File: config.mk
export PLATFORM = asap7
export DESIGN_NAME = hovalaag_frame_io
export DESIGN_NICKNAME = d
export VERILOG_FILES = /design/src/rtl/hovalaag_frame_io.sv
export SDC_FILE = /design/constraint.sdc
export NUM_CORES = 1
export LEC_CHECK = 0
export BUFFER_PORTS_ARGS = -buffer_cell BUFx2_ASAP7_75t_R
export CAP_MARGIN = 20
export CORE_ASPECT_RATIO = 1.1
export CORE_MARGIN = 1
export CORE_UTILIZATION = 45
export CORNER = TC
export DETAILED_ROUTE_END_ITERATION = 7
export PLACE_DENSITY_LB_ADDON = 0.12
export RECOVER_POWER = 50
export SLEW_MARGIN = 5
export SYNTH_ARGS = -nofsm -noshare
export SYNTH_HDL_FRONTEND = slang
export SYNTH_SLANG_ARGS = --single-unit
File: constraint.sdc
# times in ps, capacitances in fF
create_clock -name clk -period 850 [get_ports clk]
set_input_delay 42.5 -clock clk [delete_from_list [all_inputs] [get_ports clk]]
set_output_delay 42.5 -clock clk [all_outputs]
set_load 1 [all_outputs]
File: src/rtl/hovalaag_frame_io.sv
// Slot-framed pin I/O for the Hovalaag core: assembles 5x6-bit input samples into
// 30-bit frames (2-deep FIFO) and serializes 24-bit results plus status/sync bytes.
module hovalaag_frame_io (
    input  logic        clk,
    input  logic        reset,
    input  logic        slot_clear,
    input  logic        ovf_clear,
    input  logic [5:0]  data_in,
    output logic [2:0]  slot,
    output logic [29:0] frame_word,
    output logic        frame_valid,
    input  logic        frame_ready,
    input  logic [23:0] result_in,
    input  logic        result_valid,
    output logic        result_ready,
    output logic [7:0]  data_out,
    output logic        overflow
);

    localparam int unsigned FRAME_W = 30;
    localparam int unsigned RES_W   = 24;
    localparam int unsigned BYTE_W  = 8;
    localparam int unsigned DEPTH   = 2;
    localparam int unsigned CNT_W   = 2;

    localparam logic [2:0]        LAST_SLOT = 3'd4;
    localparam logic [CNT_W-1:0]  FULL_CNT  = CNT_W'(DEPTH);
    localparam logic [BYTE_W-1:0] SYNC_BYTE = 8'hA5;

    logic [RES_W-1:0]   acc, acc_nxt;
    logic [FRAME_W-1:0] mem [DEPTH];
    logic [FRAME_W-1:0] push_word;
    logic               rd_ptr, wr_ptr;
    logic [CNT_W-1:0]   count, count_nxt;

    logic [RES_W-1:0]   hold, hold_nxt;
    logic [RES_W-1:0]   shadow, shadow_nxt;
    logic               hold_valid, hold_valid_nxt;
    logic               fresh, fresh_nxt;

    logic [2:0]         slot_nxt;
    logic               ovf_nxt;
    logic [BYTE_W-1:0]  data_out_nxt;
    logic               push_req, push, pop, drop, load, boundary;

    // Next-state for slot counter, frame assembly, FIFO, result path and pin byte
    always_comb begin
        slot_nxt       = slot + 3'd1;
        acc_nxt        = acc;
        push_word      = {data_in, acc};
        hold_nxt       = hold;
        hold_valid_nxt = hold_valid;
        shadow_nxt     = shadow;
        fresh_nxt      = fresh;
        data_out_nxt   = SYNC_BYTE;

        if (slot_clear || slot == LAST_SLOT) begin
            slot_nxt = 3'd0;
        end
        boundary = slot_clear || (slot == LAST_SLOT);

        if (!slot_clear) begin
            case (slot)
                3'd0:    acc_nxt[5:0]   = data_in;
                3'd1:    acc_nxt[11:6]  = data_in;
                3'd2:    acc_nxt[17:12] = data_in;
                3'd3:    acc_nxt[23:18] = data_in;
                default: acc_nxt        = acc;
            endcase
        end

        push_req  = (slot == LAST_SLOT) && !slot_clear;
        pop       = frame_valid && frame_ready;
        push      = push_req && ((count != FULL_CNT) || pop);
        drop      = push_req && (count == FULL_CNT) && !pop;
        count_nxt = count + CNT_W'(push) - CNT_W'(pop);
        ovf_nxt   = drop ? 1'b1 : (ovf_clear ? 1'b0 : overflow);

        // Holding register can only load while empty, so it never races the transfer
        load = result_valid && result_ready;
        if (boundary) begin
            if (hold_valid) begin
                shadow_nxt     = hold;
                hold_valid_nxt = 1'b0;
                fresh_nxt      = 1'b1;
            end else begin
                fresh_nxt = 1'b0;
            end
        end
        if (load) begin
            hold_nxt       = result_in;
            hold_valid_nxt = 1'b1;
        end

        case (slot_nxt)
            3'd0:    data_out_nxt = shadow_nxt[7:0];
            3'd1:    data_out_nxt = shadow_nxt[15:8];
            3'd2:    data_out_nxt = shadow_nxt[23:16];
            3'd3:    data_out_nxt = {ovf_nxt, count_nxt, fresh_nxt, 4'h0};
            default: data_out_nxt = SYNC_BYTE;
        endcase
    end

    always_ff @(posedge clk or posedge reset) begin
        if (reset) begin
            slot         <= 3'd0;
            acc          <= '0;
            for (int unsigned i = 0; i < DEPTH; i++) begin
                mem[i] <= '0;
            end
            rd_ptr       <= 1'b0;
            wr_ptr       <= 1'b0;
            count        <= '0;
            frame_valid  <= 1'b0;
            overflow     <= 1'b0;
            hold         <= '0;
            hold_valid   <= 1'b0;
            result_ready <= 1'b1;
            shadow       <= '0;
            fresh        <= 1'b0;
            data_out     <= '0;
        end else begin
            slot         <= slot_nxt;
            acc          <= acc_nxt;
            if (push) begin
                mem[wr_ptr] <= push_word;
            end
            wr_ptr       <= wr_ptr ^ push;
            rd_ptr       <= rd_ptr ^ pop;
            count        <= count_nxt;
            frame_valid  <= (count_nxt != '0);
            overflow     <= ovf_nxt;
            hold         <= hold_nxt;
            hold_valid   <= hold_valid_nxt;
            result_ready <= !hold_valid_nxt;
            shadow       <= shadow_nxt;
            fresh        <= fresh_nxt;
            data_out     <= data_out_nxt;
        end
    end

    assign frame_word = mem[rd_ptr];

endmodule

; Yosys cells after proc, flatten, opt, wreduce, memory -nomap -nowiden
; Index checks and enable logic that the tools add are counted.
[totals]
ff_bits = 152
elab_cells = 73
[op_classes]
addsub = 3
magnitude_cmp = 3
n_eq_ne = 9
n_mux = 16
n_bitwise = 5
n_reduce_logical = 19
[op_table]
columns = cell, n
row1 = $mux W30, 4
row2 = $bwmux W60, 1
row3 = $mux W24, 2
row4 = $pmux W8 S4, 1
row5 = $demux W30 S1, 1
row6 = $eq A3 B2 Y1 const B, 4
row7 = $reduce_and A2 Y1, 4
row8 = $logic_and A1 B1 Y1, 7
row9 = $eq A3 B1 Y1 const B, 2
row10 = $logic_not A3 Y1, 2
row11 = $mux W1, 6
row12 = $ge A2 B2 Y1 const B, 2
row13 = $not A1 Y2, 2
row14 = $add A3 B1 Y3 const B, 1
row15 = $eq A3 B3 Y1 const B, 1
row16 = $logic_not A1 Y1, 3
row17 = $mux W3, 1
row18 = $add A2 B1 Y2, 1
row19 = $eq A2 B2 Y1 const B, 1
row20 = $logic_or A1 B1 Y1, 2
row21 = $lt A2 B1 Y1 const B, 1
row22 = $ne A2 B2 Y1 const B, 1
row23 = $reduce_bool A2 Y1, 1
row24 = $sub A2 B1 Y2, 1
row25 = 2 further kinds, 3

; Logic depth before layout (Yosys ltp)
; Gate-level depths: netlist (run 1).
[depth]
word_depth = 6
depth_mapped = 8
ltp_nobuf = 6

; Worst setup path before layout (run 1)
; Ideal clock, no wire load.
[synth_path]
path_kind = register to register
from = reg slot[1]
to = reg mem[31] in the netlist's numbering
arrival_ps = 254.0
t_required_ps = 826.0
path_slack_ps = 572.0
path_stages_with_launch = 7
path_buffers = 2
synth_period_minus_slack_ps = 278.0
cell_sequence = DFFASRHQNx1 > INVx4 > OR4x2 > OR3x1 > BUFx6f > BUFx4f > AOI21x1
[synth_via]
elab_chain_cells = 3
[synth_rtl]
columns = element, line
row1 = "start, declared", 9  ; output logic [2:0] slot,
row2 = "start signal, assigned", 123  ; slot <= slot_nxt;
row3 = $eq A3 B3 Y1, 72  ; push_req = (slot == LAST_SLOT) && !slot_clear;
row4 = $logic_and A1 B1 Y1, 72
row5 = $logic_and A1 B1 Y1, 74  ; push = push_req && ((count != FULL_CNT) || pop);
row6 = "end signal, assigned by index", 126  ; mem[wr_ptr] <= push_word;
row7 = "end, declared", 31  ; logic [FRAME_W-1:0] mem [DEPTH];
; No other way between the ends.
; A chain may end at the register's enable or synchronous reset.

==> flow_metrics.py, run 1 <==
metrics = {
    "drt": {
        "avgViaCountPerCell": 6.31,
        "route.vias.total": 6566,
        "drtAntennaViolNets": 0,
        "post_drt_wl_per_cell_um": 1.75,
        "drc": 0,
        "m4_wirelength_um": 124,
        "m3WireLength_um": 982,
        "routed_wirelength_um": 1820,
        "first_pass_iters": 4,
        "wirelength_m2_um": 669,
        "drt_iter0_drc": 203,
    },
    "job": {
        "cap_viol_max_count": 1,
    },
    "logic_synthesis": {
        "post_syn_instances": 641,
        "seq_area_frac_synth_pct": 55.7,
        "synth-seq-cells": 152,
        "synth.distinct_cells": 37,
        "average_cell_area_after_synthesis_um2": 0.161,
        "synth_area_um2": 103,
        "ys.warnings.count": 1,
        "synth-async-reset-ratio_pct": 100,
        "dominantRegCellSynth": "DFFASRHQNx1",
    },
    "critical_path": {
        "critPathMaxStageDelay_ps": 271,
        "critical-path-slowest-cell": "INVx1",
        "critPathLaunchType": "input port",
        "end_kind": "async pin",
        "cp_max_fo": 83,
        "timing.critical_path.mode_cell": "BUFx2",
        "crit_arrival_ps": 585,
        "timing.critical_path.required_ps": 955,
        "crit_path_cell_trace": "BUFx2 > BUFx2 > INVx1 > BUFx2",
        "critPathKind": "in2async",
    },
    "clock_tree": {
        "cts_htree_levels": 4,
        "clockBufferDepth": 2,
        "cts_buf_count": 17,
        "clockRootBuffer": "BUFx4",
        "tritoncts": "built",
        "clock_latency_ps": 85,
        "tritoncts_num_sinks": 152,
        "clkSlewWorstSetupHoldPaths_ps": 17,
    },
    "outcome": {
        "run_status": "finished, violations left",
        "failed_checks": "capacitance limit, slew limit",
    },
    "sta": {
        "timing.clock.skew_ps": 5.64,
        "final.setup.worst_slack_ps": 370,
        "hold_viol_final": 0,
        "final_period_minus_worst_setup_slack_ps": 480,
        "max_freq_mhz": 2080,
        "setup_viol": 0,
        "unrepaired_setup_endpoints_after_global_routing": "no",
        "final_max_slew_viol_count": 84,
        "fin_setup_tns_ps": 0,
        "worst_slew_margin_pct": -124,
        "fin_crit_sh_pct": 56.5,
        "worst_pin_slew_ps": 718,
    },
    "floorplanning": {
        "die_h_um": 17.9,
        "floorplan.initialDensity_pct": 45.8,
        "design.portCount": 80,
        "fp.dieW_um": 16.5,
        "core.rowCount": 58,
        "design.die.area_um2": 295,
        "core_area_um2": 226,
    },
    "finish": {
        "final.fill_count": 1176,
        "num-nets-final": 947,
        "areaGrowthSynthToFinish_pct": 21.1,
        "layout_cell_share_with_drive_strength_beyond_1_pct": 33.7,
        "num_antenna_cells": 0,
    },
    "grt": {
        "grt_util_all_layers_pct": 7.87,
        "global_route_wire_length_before_repair_um": 3000,
        "grt.overflow.total": 0,
        "first_global_vias": 6276,
        "grt_start_max_net_pins": 84,
    },
    "placed_design": {
        "io_buffers": 79,
        "post-place-ws_ps": 403,
        "dp_hpwl_um": 1240,
        "place.gp.congestion": 0.552,
    },
    "pwr": {
        "power.ir.vdd_worst_mv": 2.03,
        "leakage_nw": 87.6,
        "power_density_nw_per_um2": 6320,
    },
    "hold_path": {
        "hold_path_class": "in2reg",
    },
}
per-layer routing:
metal | global-route usage [%] | part of all wire (%) | up-vias
M5 | 1.96 | 2.1 | 0
M3 | 17.0 | 54 | 263
M4 | 2.68 | 6.8 | 55
M2 | 16.8 | 37 | 3755
M7 | 0 | 0 | -
M6 | 0 | 0 | 0
M1 | - | - | 2493
cell type report:
class | count | area [um2] | area share [%]
Inverter | 60 | 2.70 | 2.15
Sequential cell | 152 | 57.6 | 46.0
Clock inverter | 14 | 1.82 | 1.45
Clock buffer | 18 | 3.57 | 2.85
Tie cell | 152 | 6.65 | 5.31
Timing Repair Buffer | 144 | 10.6 | 8.42
Tap cell | 116 | 3.38 | 2.70
Multi-Input combinational cell | 384 | 39.0 | 31.1
path summary, 6_finish.rpt:
path                                startpoint                     to  cells after the start  slack, ps
hold / removal                      data_in[2]    mem[26]$_DFFE_PP0P_                      3          8
setup / recovery                         reset     mem[8]$_DFFE_PP0P_                      4        370
max in group clk              wr_ptr$_DFF_PP0_    mem[59]$_DFFE_PP0P_                      5        390
hold reg to reg            shadow[3]$_DFF_PP0_    shadow[3]$_DFF_PP0_                      1         55
setup reg to reg              wr_ptr$_DFF_PP0_    mem[59]$_DFFE_PP0P_                      5        390
min in group asynchronous                reset  data_out[7]$_DFF_PP0_                      3        150
cell usage after synthesis, types with 2 or more instances:
| library cell | number | area share [%] |
|---|---|---|
| DFFASRHQNx1 | 152 | 56 |
| NAND2x1 | 94 | 7.9 |
| OA21x2 | 94 | 9.3 |
| AOI21x1 | 68 | 7.7 |
| INVx1 | 55 | 2.3 |
| AND3x1 | 48 | 4.1 |
| AND2x2 | 27 | 2.3 |
| BUFx2 | 27 | 1.9 |
| BUFx6f | 7 | 0.99 |
| NOR2x1 | 7 | 0.59 |
| BUFx3 | 6 | 0.51 |
| OR4x1 | 6 | 0.59 |
| AO21x1 | 5 | 0.42 |
| OAI21x1 | 5 | 0.56 |
| AOI211x1 | 4 | 0.68 |
| BUFx4f | 4 | 0.45 |
| AO221x1 | 3 | 0.42 |
| INVx2 | 3 | 0.17 |
| OAI22x1 | 3 | 0.42 |
| AND5x1 | 2 | 0.23 |
| AO211x2 | 2 | 0.45 |
| OR3x1 | 2 | 0.17 |
| XNOR2x1 | 2 | 0.34 |
| XOR2x2 | 2 | 0.31 |
critical path, delay by kind of cell:
kind     cells  cell delay (ps)
buf+inv      4              505
where the power goes:
group          total [mW]  switching (mW)  leakage (nW)  internal, mW
logic               0.233           0.110          51.2         0.122
clock network       0.190          0.0929          7.08        0.0967
registers           0.370          0.0607          29.4         0.309
flip-flops by register name (all words and copies together) (netlist names):
register,count
hold_valid,1
overflow,1
rd_ptr,1
result_ready,1
wr_ptr,1
mem,60
fresh,1
frame_valid,1
count,2
acc,24
slot,3
shadow,24
hold,24
data_out,8
cell usage in the layout (no fill, tap or decap), types with 6 or more instances in the layout:
cell / netlist / routed
AND2x2: 27 / 27
AND3x1: 48 / 48
AOI21x1: 68 / 68
BUFx10: 0 / 17
BUFx2: 27 / 140
DFFASRHQNx1: 152 / 152
INVx1: 55 / 57
NAND2x1: 94 / 95
NOR2x1: 7 / 7
OA21x2: 94 / 94
OR4x1: 6 / 6
TIEHIx1: 1 / 152
metrics by stage:
| step | total power [mW] | util [%] | hold slack (ps) | instances | area, um2 |
|---|---|---|---|---|---|
| after floorplan | 0.562 | - | 53.2 | 792 | 110 |
| after global placement | 0.601 | 51.3 | 54.9 | 949 | 116 |
| after detailed placement | 0.605 | 51.3 | 55.4 | 949 | 116 |
| after CTS | 0.797 | 55.5 | 0.314 | 1039 | 125 |
| after global routing | 0.819 | 55.5 | 4.79 | 1040 | 125 |
| final | 0.792 | 55.5 | 7.80 | 1040 | 125 |
logic make-up after synthesis:
family,count (synthesis),synth area share (%)
DFF,152,55.7
buffers and inverters,104,6.50
xor gates and xnor gates,5,0.803
AOI/OAI and AO/OA,189,20.6
and+or+nand+nor,190,16.3
other,1,0.0423
what timing repair did:
item / 4_1_cts / 5_1_grt
gates resized for setup: 0 / 0
setup buffers: 0 / 0
hold buffers: 58 / 1
endpoints found under the hold margin: 73 / 1
Power figures use the tool's default switching activity.
==> run 2, diff against run 1 <==
ABC_AREA = 1   (was unset)
clock period = 415 ps   (was 850 ps; I/O delays follow)
==> run 2 against run 1 <==
Effect of this change: the flow still finishes with violations (capacitance limit, slew limit); flip-flop and latch count is the same; setup slack lost 310 ps; die area grew 0.85%; worst hold slack lost 0.76 ps; first-iteration DRC count shrank 35%; critical path type unchanged; clock power grew 110%; global-route usage grew 0.63 points; combinational power grew to 3.0 times the previous value.
==> flow_metrics.py, run 2 <==
metrics = {
    "drt": {
        "m3WireLength_um": 1090,
        "route.vias.total": 6909,
        "m4_wirelength_um": 130,
        "drtAntennaViolNets": 0,
        "post_drt_wl_per_cell_um": 1.70,
        "avgViaCountPerCell": 6.00,
        "wirelength_m2_um": 683,
        "top_signal_layer_used": "M5",
        "drt_iter0_drc": 132,
        "routed_wirelength_um": 1960,
        "first_pass_iters": 4,
        "drc": 0,
    },
    "logic_synthesis": {
        "synth_area_um2": 104,
        "ys.warnings.count": 1,
        "synth_largest_area_cell": "DFFASRHQNx1",
        "synth.distinct_cells": 28,
        "dominantRegCellSynth": "DFFASRHQNx1",
        "synth_largest_type_area_fraction_pct": 55.2,
        "seq_area_frac_synth_pct": 55.2,
        "post_syn_instances": 702,
        "yosysMostFrequentCell": "AO21x1",
        "ys_top_cells_by_area": "DFFASRHQNx1 55%, AO21x1 13%, NOR2x1 10%",
        "synth-async-reset-ratio_pct": 100,
        "synth_commonest_cells": "154 x AO21x1, 152 x DFFASRHQNx1, 125 x NOR2x1",
        "synth-seq-cells": 152,
        "average_cell_area_after_synthesis_um2": 0.149,
    },
    "critical_path": {
        "critPathKind": "in2async",
        "r2r_end": "mem[1]$_DFFE_PP0P_",
        "cp_max_fo": 64,
        "end_kind": "async pin",
        "worstReg2RegStart": "slot[1]$_DFF_PP0_",
        "critPathLaunchType": "input port",
        "timing.critical_path.required_ps": 514,
        "setup.reg_to_reg.worst_slack_ps": 65,
        "critical_path.startpoint": "reset",
        "r2r_cells": 8,
        "crit_arrival_ps": 454,
    },
    "finish": {
        "num-nets-final": 1061,
        "num_antenna_cells": 0,
        "final_cell_mix": "181 x BUFx2, 154 x AO21x1, 152 x DFFASRHQNx1, 152 x TIEHIx1, 125 x NOR2x1",
        "areaGrowthSynthToFinish_pct": 24.2,
        "largest_register_ff_count": 60,
        "layout_cell_share_with_drive_strength_beyond_1_pct": 24.2,
        "regMostFlops": "mem",
        "layout.cells.most_common": "BUFx2",
        "final.fill_count": 1234,
    },
    "clock_tree": {
        "tritoncts": "built",
        "tritoncts_num_sinks": 152,
        "clock_latency_ps": 84,
        "cts_htree_levels": 4,
        "post_cts.resized_instances": 0,
        "clkSlewWorstSetupHoldPaths_ps": 15,
        "clockBufferDepth": 2,
        "postCtsSetupBuffers": 0,
        "cts.hold.buffers_added": 98,
        "cts_buf_count": 17,
        "clockRootBuffer": "BUFx4",
    },
    "sta": {
        "timing.clock.skew_ps": 4.78,
        "final_max_slew_viol_count": 65,
        "final.setup.worst_slack_ps": 59.9,
        "unrepaired_setup_endpoints_after_global_routing": "no",
        "worst_slew_margin_pct": -74.2,
        "final_period_minus_worst_setup_slack_ps": 355,
        "hold_viol_final": 0,
        "fin_crit_sh_pct": 85.6,
        "fin_setup_tns_ps": 0,
        "setup_viol": 0,
        "worst_pin_slew_ps": 558,
        "max_freq_mhz": 2820,
    },
    "floorplanning": {
        "design.die.area_um2": 297,
        "die_h_um": 18.0,
        "fp.dieW_um": 16.5,
        "design.portCount": 80,
        "core_area_um2": 227,
        "core.rowCount": 58,
        "floorplan.initialDensity_pct": 46.1,
    },
    "hold_path": {
        "holdPathEnd": "hold[8]$_DFFE_PP0P_",
        "whs_path_depth": 5,
        "hold_path_class": "in2reg",
        "min_from": "result_in[8]",
    },
    "grt": {
        "grt.overflow.total": 0,
        "grt_util_all_layers_pct": 8.50,
        "first_global_vias": 6742,
        "global_route_wire_length_before_repair_um": 3230,
        "grt_start_max_net_pins": 65,
    },
    "placed_design": {
        "place.gp.congestion": 0.539,
        "io_buffers": 79,
        "dp_hpwl_um": 1310,
        "post-place-ws_ps": 86.6,
    },
    "outcome": {
        "failed_checks": "capacitance limit, slew limit",
        "run_status": "finished, violations left",
    },
    "pwr": {
        "power.ir.vdd_worst_mv": 3.99,
        "leakage_nw": 81.1,
        "power_density_nw_per_um2": 14500,
        "power_mw": 1.88,
    },
    "job": {
        "cap_viol_max_count": 1,
    },
}
==> run 2: changes by cell type after synthesis, moves of 25 or more <==
cell / delta
AND3x1: -25
AOI21x1: -56
NAND2x1: -68
INVx1: +44
AO21x1: +149
NOR2x1: +118
OA21x2: -91
==> run 2: logic make-up after synthesis <==
kind of cell | count (synthesis) | share of synthesized area (%)
xor+xnor | 4 | 0.614
flops | 152 | 55.2
compound gates | 199 | 18.0
other cells | 1 | 0.0419
buf+inv | 142 | 8.15
simple gates | 204 | 18.0
==> run 2: worst max-delay path by stage <==
stage,endpoint,slack [ps],depth (start not counted)
finish,mem[10]$_DFFE_PP0P_,60,5
global placement,mem[1]$_DFFE_PP0P_,95,8
floorplan,result_ready$_DFF_PP1_,104,1
global route,mem[10]$_DFFE_PP0P_,39,5
detailed placement,mem[1]$_DFFE_PP0P_,87,8
CTS,frame_word[29],77,4
==> run 2: layer usage <==
metal  up-vias  track usage (%)
M1        2701                -
M2        3888             17.2
M3         262             19.2
M4          58             2.49
M5           0             2.36
M6           0                0
M7           -                0
==> run 2: layout make-up <==
type                    count  area, um2  share of cell area (%)
inverters                 107       4.80                    3.70
clock inverters             4      0.335                   0.258
clock buffers              26       4.88                    3.76
flip-flops and latches    152       57.6                    44.4
tie cells                 152       6.65                    5.12
repair buffers            188       14.0                    10.8
well taps                 116       3.38                    2.61
multi-input cells         407       38.1                    29.4
==> run 2: worst max-delay path, stage by stage <==
cell	delay (ps)
BUFx2	15
BUFx2	17
BUFx2	17
INVx1	230
BUFx2	125
==> run 2: per-stage QoR <==
step                std cells  util [%]  hold WS, ps  cell area (um2)
global route             1152      57.3         1.61              130
detailed placement       1024      51.9         45.6              118
floorplan                 853         -         28.6              111
global placement         1024      51.9         45.4              118
CTS                      1152      57.4        0.609              130
finish                   1152      57.3         7.04              130
==> run 2: where the power goes <==
group	internal (mW)	total, mW	switching (mW)
sequential	0.668	0.784	0.116
combinational	0.360	0.696	0.336
clock	0.243	0.404	0.161
==> run 3, diff against run 2 <==
RECOVER_POWER = unset   (was 50)
==> run 3 against run 2 <==
Effect of this change: the flow now finishes without violations; sequential power is essentially flat; sequential share of layout area fell by 0.085 points; clock skew up 0.055 ps; worst hold slack got worse by 5.6 ps; global-route usage is the same; cell area grew 0.19%; count of clock-buffer cells in the layout is the same.
==> flow_metrics.py, run 3 (synthesis results as in run 2) <==
metrics = {
    "outcome": {
        "run_status": "complete, no violations",
    },
    "pwr": {
        "p_seq_share_pct": 41.6,
        "clock_power_share_pct": 21.4,
        "leakage_nw": 81.6,
        "power.combinational.fraction_pct": 37.0,
        "power.ir.vdd_worst_mv": 4.00,
        "power_density_nw_per_um2": 14500,
        "internal-power_mw": 1.27,
        "netSwitchingPower_mw": 0.613,
        "power_switching_share_pct": 32.5,
    },
    "sta": {
        "hold_viol_final": 0,
        "timing.clock.skew_ps": 4.83,
        "max_freq_mhz": 2940,
        "final_max_slew_viol_count": 0,
        "worst_slew_margin_pct": 49.1,
        "setup_viol": 0,
        "worst_pin_slew_ps": 163,
        "unrepaired_setup_endpoints_after_global_routing": "no",
        "fin_setup_tns_ps": 0,
        "final_period_minus_worst_setup_slack_ps": 340,
        "fin_crit_sh_pct": 82.0,
    },
    "clock_tree": {
        "post_cts.resized_instances": 0,
        "cts.hold.buffers_added": 98,
        "clockRootBuffer": "BUFx4",
        "clockBufferDepth": 2,
        "clkSlewWorstSetupHoldPaths_ps": 15,
        "cts_buf_count": 17,
        "tritoncts_num_sinks": 152,
        "clock_latency_ps": 84,
        "tritoncts": "built",
        "postCtsSetupBuffers": 0,
        "cts_htree_levels": 4,
    },
    "drt": {
        "avgViaCountPerCell": 6.01,
        "post_drt_wl_per_cell_um": 1.69,
        "routed_wirelength_um": 1950,
        "route.vias.total": 6918,
        "drtAntennaViolNets": 0,
        "drt_iter0_drc": 127,
        "first_pass_iters": 3,
        "drc": 0,
    },
    "grt": {
        "global_route_wire_length_before_repair_um": 3230,
        "first_global_vias": 6742,
        "grt.overflow.total": 0,
        "grt_start_max_net_pins": 65,
        "grt_util_all_layers_pct": 8.50,
    },
    "floorplanning": {
        "design.portCount": 80,
        "core_area_um2": 227,
        "fp.dieW_um": 16.5,
        "design.die.area_um2": 297,
        "core.rowCount": 58,
        "floorplan.initialDensity_pct": 46.1,
        "die_h_um": 18.0,
    },
    "placed_design": {
        "io_buffers": 79,
        "dp_hpwl_um": 1310,
        "place.gp.congestion": 0.539,
        "dp.cells": 1024,
    },
    "critical_path": {
        "critPathKind": "reg2out",
        "crit_path_cell_trace": "BUFx3 > NOR2x1 > AO21x1 > BUFx2",
        "worstReg2RegStart": "slot[1]$_DFF_PP0_",
        "timing.critical_path.required_ps": 394,
        "r2r_end": "mem[1]$_DFFE_PP0P_",
        "critPathLaunchType": "register",
        "cp_max_fo": 49,
        "critical-path-slowest-cell": "BUFx3",
        "crit_arrival_ps": 320,
        "setup.reg_to_reg.worst_slack_ps": 80,
        "end_kind": "output pin",
        "r2r_cells": 8,
        "critPathMaxStageDelay_ps": 72,
    },
    "finish": {
        "final_cell_mix": "179 x BUFx2, 154 x AO21x1, 152 x DFFASRHQNx1, 152 x TIEHIx1, 125 x NOR2x1",
        "regMostFlops": "mem",
        "layout.cells.most_common": "BUFx2",
        "layout_cell_share_with_drive_strength_beyond_1_pct": 24.7,
        "areaGrowthSynthToFinish_pct": 24.5,
        "num_antenna_cells": 0,
        "layout.core_utilization_pct": 57.4,
        "largest_register_ff_count": 60,
        "num-nets-final": 1061,
        "stdcell_count": 1152,
    },
    "hold_path": {
        "hold_path_class": "in2async",
    },
    "job": {
        "cap_viol_max_count": 0,
    },
}
[run 3: changes by cell type in the layout (fill, tap and decap cells not counted)]
cell / delta
INVx2: +2
BUFx3: +2
NAND2x2: +1
AND2x4: +1
NAND2x1: -1
INVx1: -4
INVx3: +1
BUFx2: -2
INVx4: +1
AND2x2: -1
[run 3: worst max path at each step]
stage | start | end | slack (ps)
6_report | rd_ptr$_DFF_PP0_ | frame_word[12] | 75
5_1_grt | rd_ptr$_DFF_PP0_ | frame_word[17] | 63
4_1_cts | rd_ptr$_DFF_PP0_ | frame_word[29] | 77
3_5_place_dp | slot[1]$_DFF_PP0_ | mem[1]$_DFFE_PP0P_ | 87
3_3_place_gp | slot[1]$_DFF_PP0_ | mem[1]$_DFFE_PP0P_ | 95
2_1_floorplan | reset | result_ready$_DFF_PP1_ | 104
[run 3: through the flow]
| stage | hold slack [ps] | power (mW) | area (um2) | worst slack, ps |
|---|---|---|---|---|
| finish | 1.41 | 1.88 | 130 | 74.6 |
| global route | 1.46 | 1.96 | 130 | 63.0 |
| CTS | 0.609 | 1.90 | 130 | 77.4 |
| detailed placement | 45.6 | 1.47 | 118 | 86.6 |
| global placement | 45.4 | 1.46 | 118 | 94.6 |
| floorplan | 28.6 | 1.33 | 111 | 104 |
[run 3: critical path, delay by kind of cell (launching register included)]
| kind | cells | cell delay [ps] |
|---|---|---|
| compound gates | 1 | 28 |
| buf+inv | 2 | 93 |
| flops | 1 | 60 |
| simple gates | 1 | 33 |
[run 3: metal layers]
layer,wire (um),track usage [%]
M6,0,0
M4,130,2.49
M2,682,17.2
M7,0,0
M3,1090,19.2
M5,49,2.36
[run 3: cell type report]
type                    instances  area, um2
repair buffers                188       14.0
fillers                      1229       96.6
clock buffers                  26       4.88
tie cells                     152       6.65
flip-flops and latches        152       57.6
inverters                     107       4.90
well taps                     116       3.38
clock inverters                 4      0.335
multi-input cells             407       38.3
[run 3: power by group through the flow]
stage	combinational (mW)	sequential, mW	clock, mW
2_1_floorplan	0.550	0.780	0
3_3_place_gp	0.671	0.791	0
3_5_place_dp	0.679	0.793	0
4_1_cts	0.704	0.785	0.409
5_1_grt	0.742	0.793	0.422
6_report	0.698	0.783	0.404
